`config.mk`:
```
export PLATFORM = asap7
export DESIGN_NAME = units_flat
export DESIGN_NICKNAME = d
export VERILOG_FILES = /design/src/rtl/decoder_pkg.sv /design/src/rtl/units_if.sv /design/src/rtl/units_bin2bcd_comb.sv /design/src/rtl/units.sv /design/src/flat_wrapper.sv
export SDC_FILE = /design/constraint.sdc
export NUM_CORES = 1
export LEC_CHECK = 0
export BUFFER_PORTS_ARGS = -buffer_cell BUFx2_ASAP7_75t_R
export CAP_MARGIN = 20
export CORE_AREA = 1.5 1.5 5.6 5.8
export CORNER = TC
export DETAILED_ROUTE_END_ITERATION = 10
export DIE_AREA = 0 0 7.1 7.3
export HOLD_SLACK_MARGIN = 15.0
export PLACE_DENSITY = 0.52
export SYNTH_ARGS = -nofsm -noshare
export SYNTH_HDL_FRONTEND = slang
export SYNTH_SLANG_ARGS = --single-unit
```
`constraint.sdc`:
```
# times in ps, capacitances in fF
create_clock -name clk -period 130 [get_ports clk]
set_input_delay 26 -clock clk [delete_from_list [all_inputs] [get_ports clk]]
set_output_delay 26 -clock clk [all_outputs]
set_load 0.5 [all_outputs]
```
`src/rtl/decoder_pkg.sv`:
```
`default_nettype none
// ============================================================================
// Module      : decoder_pkg
// Description : Shared types and constants for the Gray decoder datapath
//               (binary-to-BCD stage and 7-segment drivers).
// Revision    : 1.0 - initial release
// ============================================================================
package decoder_pkg;

    // One BCD digit, legal values 0..9
    typedef logic [3:0] bcd_digit_t;

    // Largest legal BCD digit value
    localparam bcd_digit_t BCD_MAX = 4'd9;

    // Legal WIDTH range for the converter (63 keeps tens at or below 9)
    localparam int MIN_WIDTH = 4;
    localparam int MAX_WIDTH = 6;

endpackage : decoder_pkg
`default_nettype wire

```
`src/rtl/units_if.sv`:
```
`default_nettype none
// ============================================================================
// Module      : units_if
// Description : Valid-qualified binary input / BCD output bundle for the
//               units converter stage.
// Revision    : 1.0 - initial release
// ============================================================================
interface units_if
    import decoder_pkg::*;
#(
    parameter int WIDTH = 4
);

    logic             in_valid;
    logic [WIDTH-1:0] binary_code;
    logic             out_valid;
    bcd_digit_t       binary_units;
    bcd_digit_t       binary_tens;

    // Upstream side: supplies the code, observes the digits
    modport master (
        output in_valid,
        output binary_code,
        input  out_valid,
        input  binary_units,
        input  binary_tens
    );

    // Converter side
    modport slave (
        input  in_valid,
        input  binary_code,
        output out_valid,
        output binary_units,
        output binary_tens
    );

endinterface : units_if
`default_nettype wire

```
`src/rtl/units_bin2bcd_comb.sv`:
```
`default_nettype none
// ============================================================================
// Module      : bin2bcd_comb
// Description : Combinational double-dabble (shift-and-add-3) converter from
//               a WIDTH-bit unsigned value to a units and tens BCD digit.
// Revision    : 1.0 - initial release
// ============================================================================
module bin2bcd_comb
    import decoder_pkg::*;
#(
    parameter int WIDTH = 4
) (
    input  wire logic [WIDTH-1:0] binary,
    output bcd_digit_t            units,
    output bcd_digit_t            tens
);

    // Scratch register: {tens, units, binary}; binary bits shift into units
    logic [WIDTH+7:0] shift_reg;

    // Unrolled double-dabble: correct each BCD nibble >= 5 by +3, then shift
    always_comb begin
        shift_reg = {8'd0, binary};
        for (int i = 0; i < WIDTH; i++) begin
            if (shift_reg[WIDTH+3:WIDTH] >= 4'd5)
                shift_reg[WIDTH+3:WIDTH] = shift_reg[WIDTH+3:WIDTH] + 4'd3;
            if (shift_reg[WIDTH+7:WIDTH+4] >= 4'd5)
                shift_reg[WIDTH+7:WIDTH+4] = shift_reg[WIDTH+7:WIDTH+4] + 4'd3;
            shift_reg = shift_reg << 1;
        end
        units = shift_reg[WIDTH+3:WIDTH];
        tens  = shift_reg[WIDTH+7:WIDTH+4];
    end

endmodule : bin2bcd_comb
`default_nettype wire

```
`src/rtl/units.sv`:
```
`default_nettype none
// ============================================================================
// Module      : units
// Description : Registered binary-to-BCD stage (units + tens digits) with a
//               one-cycle valid pipeline. Outputs hold when no valid input.
// Revision    : 1.0 - initial release
// ============================================================================
module units
    import decoder_pkg::*;
#(
    parameter int WIDTH = 4
) (
    input  wire logic clk,
    input  wire logic rst_n,
    units_if.slave    bus
);

    // Reject widths whose maximum value would not fit in two BCD digits
    // (or that are too narrow for the Gray datapath)
    generate
        if (WIDTH < MIN_WIDTH || WIDTH > MAX_WIDTH) begin : g_bad_width
            $error("units: WIDTH=%0d outside legal range 4..6", WIDTH);
        end
    endgenerate

    bcd_digit_t conv_units;
    bcd_digit_t conv_tens;

    bin2bcd_comb #(
        .WIDTH (WIDTH)
    ) u_bin2bcd (
        .binary (bus.binary_code),
        .units  (conv_units),
        .tens   (conv_tens)
    );

    // Valid pipeline flag; cleared immediately by reset
    always_ff @(posedge clk or negedge rst_n) begin
        if (!rst_n)
            bus.out_valid <= 1'b0;
        else
            bus.out_valid <= bus.in_valid;
    end

    // Digit registers load only on valid input, otherwise hold last result
    always_ff @(posedge clk or negedge rst_n) begin
        if (!rst_n) begin
            bus.binary_units <= 4'd0;
            bus.binary_tens  <= 4'd0;
        end else if (bus.in_valid) begin
            bus.binary_units <= conv_units;
            bus.binary_tens  <= conv_tens;
        end
    end

endmodule : units
`default_nettype wire

```
`src/flat_wrapper.sv`:
```
// flat-port wrapper written by rule: the top's interface ports become plain ports
module units_flat import decoder_pkg::*;
#(
    parameter int WIDTH = 4
)
  (clk, rst_n, bus_in_valid, bus_binary_code, bus_out_valid, bus_binary_units, bus_binary_tens);
  units_if #(.WIDTH(WIDTH)) bus_i ();
  input  wire logic clk;
  input  wire logic rst_n;
  input wire logic [$bits(bus_i.in_valid)-1:0] bus_in_valid;
  input wire logic [$bits(bus_i.binary_code)-1:0] bus_binary_code;
  output wire logic [$bits(bus_i.out_valid)-1:0] bus_out_valid;
  output wire logic [$bits(bus_i.binary_units)-1:0] bus_binary_units;
  output wire logic [$bits(bus_i.binary_tens)-1:0] bus_binary_tens;
  assign bus_i.in_valid = bus_in_valid;
  assign bus_i.binary_code = bus_binary_code;
  assign bus_out_valid = bus_i.out_valid;
  assign bus_binary_units = bus_i.binary_units;
  assign bus_binary_tens = bus_i.binary_tens;
  units #(.WIDTH(WIDTH)) u_core (.clk(clk), .rst_n(rst_n), .bus(bus_i));
endmodule
```
; Yosys cells after proc, flatten, opt, wreduce, memory -nomap -nowiden
; Index checks and enable logic that the tools add are counted.
[classes]
add_sub_neg = 5
n_mul = 0
n_div = 0
n_lt_le_gt_ge = 5
n_eq_ne = 0
shift = 0
mux = 5
bitwise_logic = 0
reduce_logical = 0
[op_table]
columns = op, count
row1 = 4-bit by 3-bit >= comparator with 1-bit output (second input constant), 3
row2 = 3-bit 2-to-1 mux, 3
row3 = 4-bit by 2-bit adder with 4-bit output (second input constant), 2
row4 = 4-bit 2-to-1 mux, 2
row5 = 1-bit by 2-bit adder with 3-bit output (both inputs constant), 1
row6 = 1-bit by 2-bit adder with 3-bit output (second input constant), 1
row7 = 3-bit by 2-bit adder with 3-bit output (second input constant), 1
row8 = 1-bit by 3-bit >= comparator with 1-bit output (both inputs constant), 1
row9 = 1-bit by 3-bit >= comparator with 1-bit output (second input constant), 1
[word_totals]
ff_bits = 9
latchBits = 0
mem_bits_rw = 0
romBits = 0
input_bits = 7
out_inout_bits = 9
wordCells = 18
mem_count = 0

; Longest topological paths before layout
; Gate-level depths: netlist (run 1).
[logic_depth]
ltp_word = 6
depth_mapped = 3
mapped_depth_nobuf = 3

; Hierarchy
; Synthesis (run 1) repeated with hierarchy kept, for this count alone.
[unflattened]
hier_cells = 51
hier_area_um2 = 6.867
[modules_own_cells]
columns = module, n_inst, cells_each, area_per_inst_um2
row1 = units, 1, 38, 5.905
row2 = bin2bcd_comb, 1, 13, 0.962

; Worst setup path before layout (run 1)
; OpenSTA, ideal clock, no wires.
[synth_path]
path_kind = reg-to-reg
startpoint = register u_core.bus.binary_units[3] (netlist name)
endpoint = register u_core.bus.binary_units[3] (netlist name)
setup_time_ps = 20.8
arrival_ps = 89.7
path_slack_ps = 19.5
stages_incl_launch_ff = 3
cell_sequence = DFFASRHQNx1 -> INVx1 -> AO32x2

; Worst setup path after layout (run 1)
[layout_path]
startpoint = register u_core.bus.binary_units[0] (netlist name)
endpoint = output bus_binary_units[0]
[layout_rtl]
columns = item, line
row1 = "end, declared", flat_wrapper.sv:13  ; output wire logic [$bits(bus_i.binary_units)-1:0] bus_binary_units;
; No word-level cell between the ends.

==> qor.csv, run 1 <==
stage,metric,value,unit
route,Post-Route WL,94,µm
die,io pins,16,
clock_network,H-tree lvl count,1,
critical_path,start-to-end type of the worst setup path,reg -> out,
clock_network,Inserted Clock Buffers,3,
placement,Final Wtd Congestion,0.4583,
timing,final worst clock skew,0,ps
route,antenna-violating nets left,0,
route,routed via count,342,
global_route,vias in the first global route,349,
clock_network,clock transition at the register clock pins on the worst setup and hold paths after CTS,13,ps
finish,number of nets in the finished design,69,
critical_path,category of the worst setup path launch point,flop,
timing,max-slew violation total from the final report,0,
global_route,wire length of the first global-routing pass,151,µm
die,effective utilization at floorplan,25.51,%
timing,number of setup violations in the final report,7,
pwr,power density cells,17770,nW/µm²
global_route,maximum number of pins on one net before global-route repair,7,
route,vias per cell,3.800,
placement,input/output buffers,12,
min_path,class of the tightest hold or removal check,in -> reg,
critical_path,CP required,104,ps
route,DRT M2 WL,37,µm
die,die extent in x,7.100,µm
route,M3 routed wirelength,44,µm
synthesis,sequential cell area fraction in the yosys report,54.36,%
placement,DP Wirelength,73.40,µm
die,site row count,15,
run_status,failing checks,negative setup slack,
clock_network,worst-skew pair later-pin latency,36,ps
route,number of iterations in the first detailed-routing pass,2,
placement,Post-DP Area,6.022,µm²
finish,"commonest non-fill, non-tap cell in the layout",BUFx2,
pwr,Leak Pwr,0.004505,µW
critical_path,critical path peak fanout,2,
synthesis,total of flip-flops plus latches after synthesis,6,
finish,antenna fix cells,0,
finish,post-layout util,42.93,%
pwr,worst-case vdd ir drop,0.003442,V
synthesis,number of standard cells after synthesis,32,
finish,Area growth syn-to-layout,68.31,%
timing,Final Cycle Share,116.8,%
synthesis,number of warnings printed during yosys synthesis,1,
synthesis,post-synthesis cell type count,14,
critical_path,Worst Path Arrival,126,ps
timing,worst setup slack after layout,-21.81,ps
finish,"commonest cells after routing, fill and taps aside","BUFx2, BUFx3, INVx1",
die,overall die area,51.83,µm²
clock_network,Clock Sink Count,6,
timing,FMAX,6587,MHz
timing,endpoints failing hold,0,
route,wire length on M4,5,µm
finish,number of fillers in the final layout,109,
placement,pre-CTS WS,1.923,ps
global_route,gr ovfl total,0,
critical_path,Critical Path Sink Type,output port,
synthesis,average instance area after synthesis,0.1308,µm²
route,DRC viols,0,
route,DR iter-0 viols,3,
timing,transition at the pin with the smallest max-transition slack,28.41,ps
clock_network,CTS tree,done,
finish,final standard cell area without fillers,7.042,µm²
die,area of the placeable core,16.40,µm²
clock_network,maximum count of clock buffers along a single path,2,
global_route,overall global routing resource usage,2.551,%
clock_network,CTS root buffer,BUFx2,
run_status,run status,"finished, violations left",
run,Max-cap violations,0,
timing,setup repair after global routing missed its margin,true,
die,overall die height,7.300,µm
synthesis,post-synthesis cell area,4.184,µm²
route,WL per Instance,1.044,µm
timing,fin crit period,151.8,ps
timing,relative slew slack,91.12,%
finish,ratio of cells with drive above 1 in the final layout,56.67,%
==> path summary, 6_finish.rpt <==
| check | slack [ps] | depth (start not counted) | to | start |
|---|---|---|---|---|
| max reg2reg | -8 | 4 | u_core.bus.binary_units[2] | u_core.bus.binary_units[2] |
| min reg2reg | 72 | 2 | u_core.bus.binary_units[3] | u_core.bus.binary_units[3] |
| min in group asynchronous | 30 | 4 | u_core.bus.binary_units[2] | rst_n |
| max | -22 | 2 | bus_binary_units[0] | u_core.bus.binary_units[0] |
| max in group asynchronous | 85 | 4 | u_core.bus.binary_units[1] | rst_n |
| min | 26 | 3 | u_core.bus.binary_units[0] | bus_binary_code[0] |
==> critical path, cell delays in order (launching register included) <==
cell         delay, ps
DFFASRHQNx1         56
INVx1               15
BUFx3               18
==> final cells by class <==
cell class / instances / area, µm² / area share, %
tie cells: 9 / 0.3937 / 5.590
flip-flops and latches: 6 / 2.274 / 32.30
multi-input cells: 11 / 1.137 / 16.15
well taps: 30 / 0.8748 / 12.42
clock buffers: 3 / 0.2187 / 3.106
repair buffers: 21 / 1.677 / 23.81
inverters: 10 / 0.4666 / 6.625
==> repair_timing <==
action / CTS / global route
hold endpoints to repair: 7 / 4
setup endpoints to repair: 6 / 6
hold buffers: 3 / 2
resized for setup: 6 / 0
setup buffers: 3 / 1
==> Yosys cell counts <==
| cell | number | area (µm²) |
|---|---|---|
| AO32x2 | 1 | 0.1312 |
| AND2x2 | 2 | 0.1750 |
| OA22x2 | 1 | 0.1458 |
| AO21x1 | 2 | 0.1750 |
| TIEHIx1 | 1 | 0.04374 |
| AO21x2 | 2 | 0.2041 |
| OA211x2 | 1 | 0.1166 |
| INVx2 | 2 | 0.1166 |
| BUFx2 | 3 | 0.2187 |
| AND3x1 | 1 | 0.08748 |
| DFFASRHQNx1 | 6 | 2.274 |
| OA21x2 | 1 | 0.1021 |
| TIELOx1 | 1 | 0.04374 |
| INVx1 | 8 | 0.3499 |
==> registers in the layout, indices dropped and copies added (netlist names) <==
signal and flops:
u_core.bus.binary_units 4, u_core.bus.binary_tens 1, u_core.bus.out_valid 1
==> logic make-up after synthesis <==
group / after synthesis / synth area share [%]
and+or+nand+nor: 3 / 6.272
buffers and inverters: 13 / 16.38
AOI/OAI and AO/OA: 8 / 20.91
other: 2 / 2.091
DFF: 6 / 54.36
==> power by group <==
group          leakage [µW]  internal [µW]  total [µW]  switching, µW
sequential          0.00102           46.4        47.7           1.28
combinational       0.00328           20.3        33.4           13.1
clock              0.000205           23.5        43.9           20.5
==> metrics by stage <==
step | std cells | TNS [ps] | power [µW] | hold slack, ps
finish | 90 | -121.4 | 125.1 | 26.23
global route | 90 | -163.4 | 131.8 | 25.36
CTS | 87 | -116.8 | 123.8 | 15.20
detailed placement | 78 | 0 | 73.13 | 24.39
global placement | 78 | 0 | 72.93 | 24.26
floorplan | 39 | 0 | 62.68 | 4.837
==> per-layer routing <==
| metal | GRT usage (%) | vias to the layer above | part of all wire, % |
|---|---|---|---|
| M7 | 0 | - | 0 |
| M6 | 0 | 0 | 0 |
| M5 | 2.205 | 0 | 6.4 |
| M4 | 1.622 | 10 | 5.3 |
| M3 | 4.288 | 18 | 47 |
| M2 | 4.658 | 173 | 39 |
| M1 | - | 141 | - |
Power figures use the tool's default switching activity.
==> run 2, diff against run 1 <==
- ABC_AREA: not set -> 1
- PLACE_DENSITY: 0.52 -> 0.56
==> run 2 against run 1 <==
The flow still finishes with violations (negative setup slack). Sequential power up 2%. Non-clock buffer count rose by 4. Sequential share of layout area down 3.2 points. Global-route usage is 0.058 points lower. Register-to-register slack improved by 8 ps. Synthesized cell count grew 13%. Critical path depth stayed put. Area after synthesis up 13%. First-iteration DRC count grew 33%. Clock power shrank 5.2%. Die area unchanged. Combinational power up 19%.
==> qor.csv, run 2 <==
stage,metric,value,unit,change
pwr,Net Switching,38.12,µW,was 34.90 µW
min_path,number of cells on the worst hold path,3,,unchanged
synthesis,"FFs w/ async S/R, synth",100.0,%,unchanged
finish,antenna fix cells,0,,unchanged
route,vias per cell,3.680,,was 3.800
route,Post-Route WL,88,µm,was 94 µm
synthesis,number of warnings printed during yosys synthesis,1,,unchanged
timing,relative slew slack,85.63,%,was 91.12%
clock_network,clock transition at the register clock pins on the worst setup and hold paths after CTS,12,ps,was 13 ps
route,number of iterations in the first detailed-routing pass,2,,unchanged
pwr,combinational cell fraction of total power,30.5,%,was 26.7%
global_route,gr ovfl total,0,,unchanged
synthesis,cell with the most instances after synthesis,INVx1,,unchanged
synthesis,most numerous cell types in the synthesized netlist,"INVx1, DFFASRHQNx1, NOR2x1, BUFx2",,"was INVx1, DFFASRHQNx1, BUFx2"
pwr,Leak Pwr,0.005029,µW,was 0.004505 µW
critical_path,CP required,104,ps,about the same
finish,ratio of cells with drive above 1 in the final layout,47.76,%,was 56.67%
min_path,worst hold path endpoint,u_core.bus.binary_tens[0],,was u_core.bus.binary_units[0]
route,DRC viols,0,,unchanged
die,io pins,16,,unchanged
placement,input/output buffers,12,,unchanged
route,DRT M2 WL,33,µm,was 37 µm
run_status,run status,"finished, violations left",,unchanged
finish,Area growth syn-to-layout,65.74,%,was 68.31%
critical_path,Worst Path Arrival,126,ps,about the same
placement,Final Wtd Congestion,0.4576,,was 0.4583
finish,biggest registers after layout,"u_core.bus.binary_units x4, u_core.bus.binary_tens x1, u_core.bus.out_valid x1",,unchanged
pwr,Clock power frac,32.0,%,was 35.1%
timing,transition at the pin with the smallest max-transition slack,45.99,ps,was 28.41 ps
route,M3 routed wirelength,36,µm,was 44 µm
timing,Final Cycle Share,117.1,%,was 116.8%
timing,worst setup slack after layout,-22.22,ps,was -21.81 ps
timing,endpoints failing hold,0,,unchanged
global_route,overall global routing resource usage,2.493,%,was 2.551%
run,Max-cap violations,0,,unchanged
run_status,failing checks,negative setup slack,,unchanged
critical_path,worst reg2reg path startpoint,u_core.bus.binary_units[1],,was u_core.bus.binary_units[2]
die,effective utilization at floorplan,28.80,%,was 25.51%
route,WL per Instance,0.9072,µm,was 1.044 µm
die,overall die height,7.300,µm,unchanged
synthesis,number of standard cells after synthesis,36,,was 32
route,DR iter-0 viols,4,,was 3
finish,number of nets in the finished design,76,,was 69
critical_path,start-to-end type of the worst setup path,reg -> out,,unchanged
die,area of the placeable core,16.40,µm²,unchanged
global_route,maximum number of pins on one net before global-route repair,9,,was 7
critical_path,category of the worst setup path launch point,flop,,unchanged
pwr,Internal Dissipation,91.55,µW,was 90.20 µW
finish,post-layout util,47.73,%,was 42.93%
finish,largest register by flop count,u_core.bus.binary_units,,unchanged
timing,FMAX,6570,MHz,was 6587 MHz
synthesis,cell types with the largest area share after synthesis,"DFFASRHQNx1, INVx1, NOR2x1",,"was DFFASRHQNx1, INVx1, BUFx2"
synthesis,post-synthesis cell area,4.724,µm²,was 4.184 µm²
route,antenna-violating nets left,0,,unchanged
placement,pre-CTS WS,2.098,ps,was 1.923 ps
critical_path,depth of the worst register-to-register path,4,,unchanged
critical_path,Critical Path Sink Type,output port,,unchanged
clock_network,Inserted Clock Buffers,3,,unchanged
synthesis,largest area contributor in the synthesized netlist,DFFASRHQNx1,,unchanged
global_route,wire length of the first global-routing pass,153,µm,was 151 µm
pwr,power density cells,16560,nW/µm²,was 17770 nW/µm²
finish,"commonest cells after routing, fill and taps aside","BUFx2, BUFx3, INVx1",,unchanged
die,overall die area,51.83,µm²,unchanged
pwr,part of the power in registers,37.4,%,was 38.2%
min_path,class of the tightest hold or removal check,in -> reg,,unchanged
timing,Fin Setup TNS,-115.7,ps,was -121.4 ps
min_path,Worst Hold Launch,bus_binary_code[3],,was bus_binary_code[0]
finish,"commonest non-fill, non-tap cell in the layout",BUFx2,,unchanged
clock_network,worst-skew pair later-pin latency,35,ps,was 36 ps
route,routed via count,357,,was 342
clock_network,H-tree lvl count,1,,unchanged
die,die extent in x,7.100,µm,unchanged
timing,number of setup violations in the final report,7,,unchanged
global_route,vias in the first global route,382,,was 349
timing,setup repair after global routing missed its margin,true,,unchanged
clock_network,maximum count of clock buffers along a single path,2,,unchanged
finish,"flip-flop count of the largest register, all copies and words added",4,,unchanged
pwr,switching part of the total,29.40,%,was 27.90%
route,wire length on M4,10,µm,was 5 µm
synthesis,most common flop cell mapped by yosys,DFFASRHQNx1,,unchanged
critical_path,critical path peak fanout,2,,unchanged
timing,max-slew violation total from the final report,0,,unchanged
clock_network,CTS tree,done,,unchanged
die,site row count,15,,unchanged
pwr,worst-case vdd ir drop,0.004414,V,was 0.003442 V
synthesis,post-synthesis cell type count,16,,was 14
clock_network,Clock Sink Count,6,,unchanged
timing,worst hold slack,20.14,ps,was 26.23 ps
clock_network,CTS root buffer,BUFx2,,unchanged
synthesis,total of flip-flops plus latches after synthesis,6,,unchanged
timing,final worst clock skew,0,ps,unchanged
placement,DP Wirelength,71.70,µm,was 73.40 µm
synthesis,share of the synthesized area in the top cell type,48.15,%,was 54.36%
critical_path,R2R setup slack,-0.1,ps,was -8 ps
synthesis,average instance area after synthesis,0.1312,µm²,was 0.1308 µm²
critical_path,worst reg2reg endpoint,u_core.bus.binary_units[1],,was u_core.bus.binary_units[2]
pwr,Total Power Consumption,129.7,µW,was 125.1 µW
timing,fin crit period,152.2,ps,was 151.8 ps
synthesis,sequential cell area fraction in the yosys report,48.15,%,was 54.36%
[run 2: stage by stage]
stage / instance area [µm²] / cells
2_1_floorplan: 5.030 / 43
3_3_place_gp: 6.503 / 82
3_5_place_dp: 6.503 / 82
4_1_cts: 7.684 / 96
5_1_grt: 7.829 / 97
6_report: 7.829 / 97
[run 2: cell type report]
type / instances / area (µm²)
Tap cell: 30 / 0.8748
Fill cell: 108 / 8.573
Multi-Input combinational cell: 14 / 1.604
Clock buffer: 3 / 0.2187
Sequential cell: 6 / 2.274
Tie cell: 9 / 0.3937
Inverter: 10 / 0.4520
Timing Repair Buffer: 25 / 2.012
[run 2: worst max-delay path, cell delays in order (launching register included)]
cell and delay, ps:
DFFASRHQNx1 56, INVx1 16, BUFx3 18
[run 2: repair_timing]
action / CTS / global route
hold buffers: 6 / 0
hold endpoints to repair: 9 / 0
setup endpoints to repair: 6 / 10
setup buffers: 5 / 3
pin swaps: 0 / 1
gates resized for setup: 6 / 1
[run 2: worst max path at each step]
stage,slack [ps],startpoint,cells past startpoint,to
6_report,-22,u_core.bus.binary_units[2],2,bus_binary_units[2]
5_1_grt,-28,u_core.bus.binary_units[0],2,bus_binary_units[0]
3_3_place_gp,2,bus_in_valid,4,u_core.bus.binary_units[1]
3_5_place_dp,2,bus_in_valid,4,u_core.bus.binary_units[1]
4_1_cts,-23,u_core.bus.binary_units[2],2,bus_binary_units[2]
2_1_floorplan,16,u_core.bus.binary_units[1],3,u_core.bus.binary_units[1]
[run 2: power by group through the flow]
stage | clock network [µW] | logic, µW | registers (µW)
after floorplan | 0 | 16.9 | 49.4
final | 41.6 | 39.6 | 48.5
after detailed placement | 0 | 27.0 | 49.6
after global placement | 0 | 26.9 | 49.6
after global routing | 45.5 | 42.3 | 48.7
after CTS | 42.6 | 38.0 | 48.5
[run 2: layer usage]
layer | track usage (%) | up-vias | share of wire (%)
M1 | - | 154 | -
M2 | 4.930 | 173 | 38
M3 | 4.035 | 19 | 41
M4 | 1.460 | 11 | 11
M5 | 2.036 | 0 | 8.0
M6 | 0 | 0 | 0
M7 | 0 | - | 0
[run 2: kinds of logic (layout without fill, tap and decap cells)]
group	Yosys count	count (layout)	share of synthesized area [%]
simple gates	7	7	15.74
flops	6	6	48.15
compound gates	7	7	16.98
buf+inv	14	38	17.28
other cells	2	9	1.852
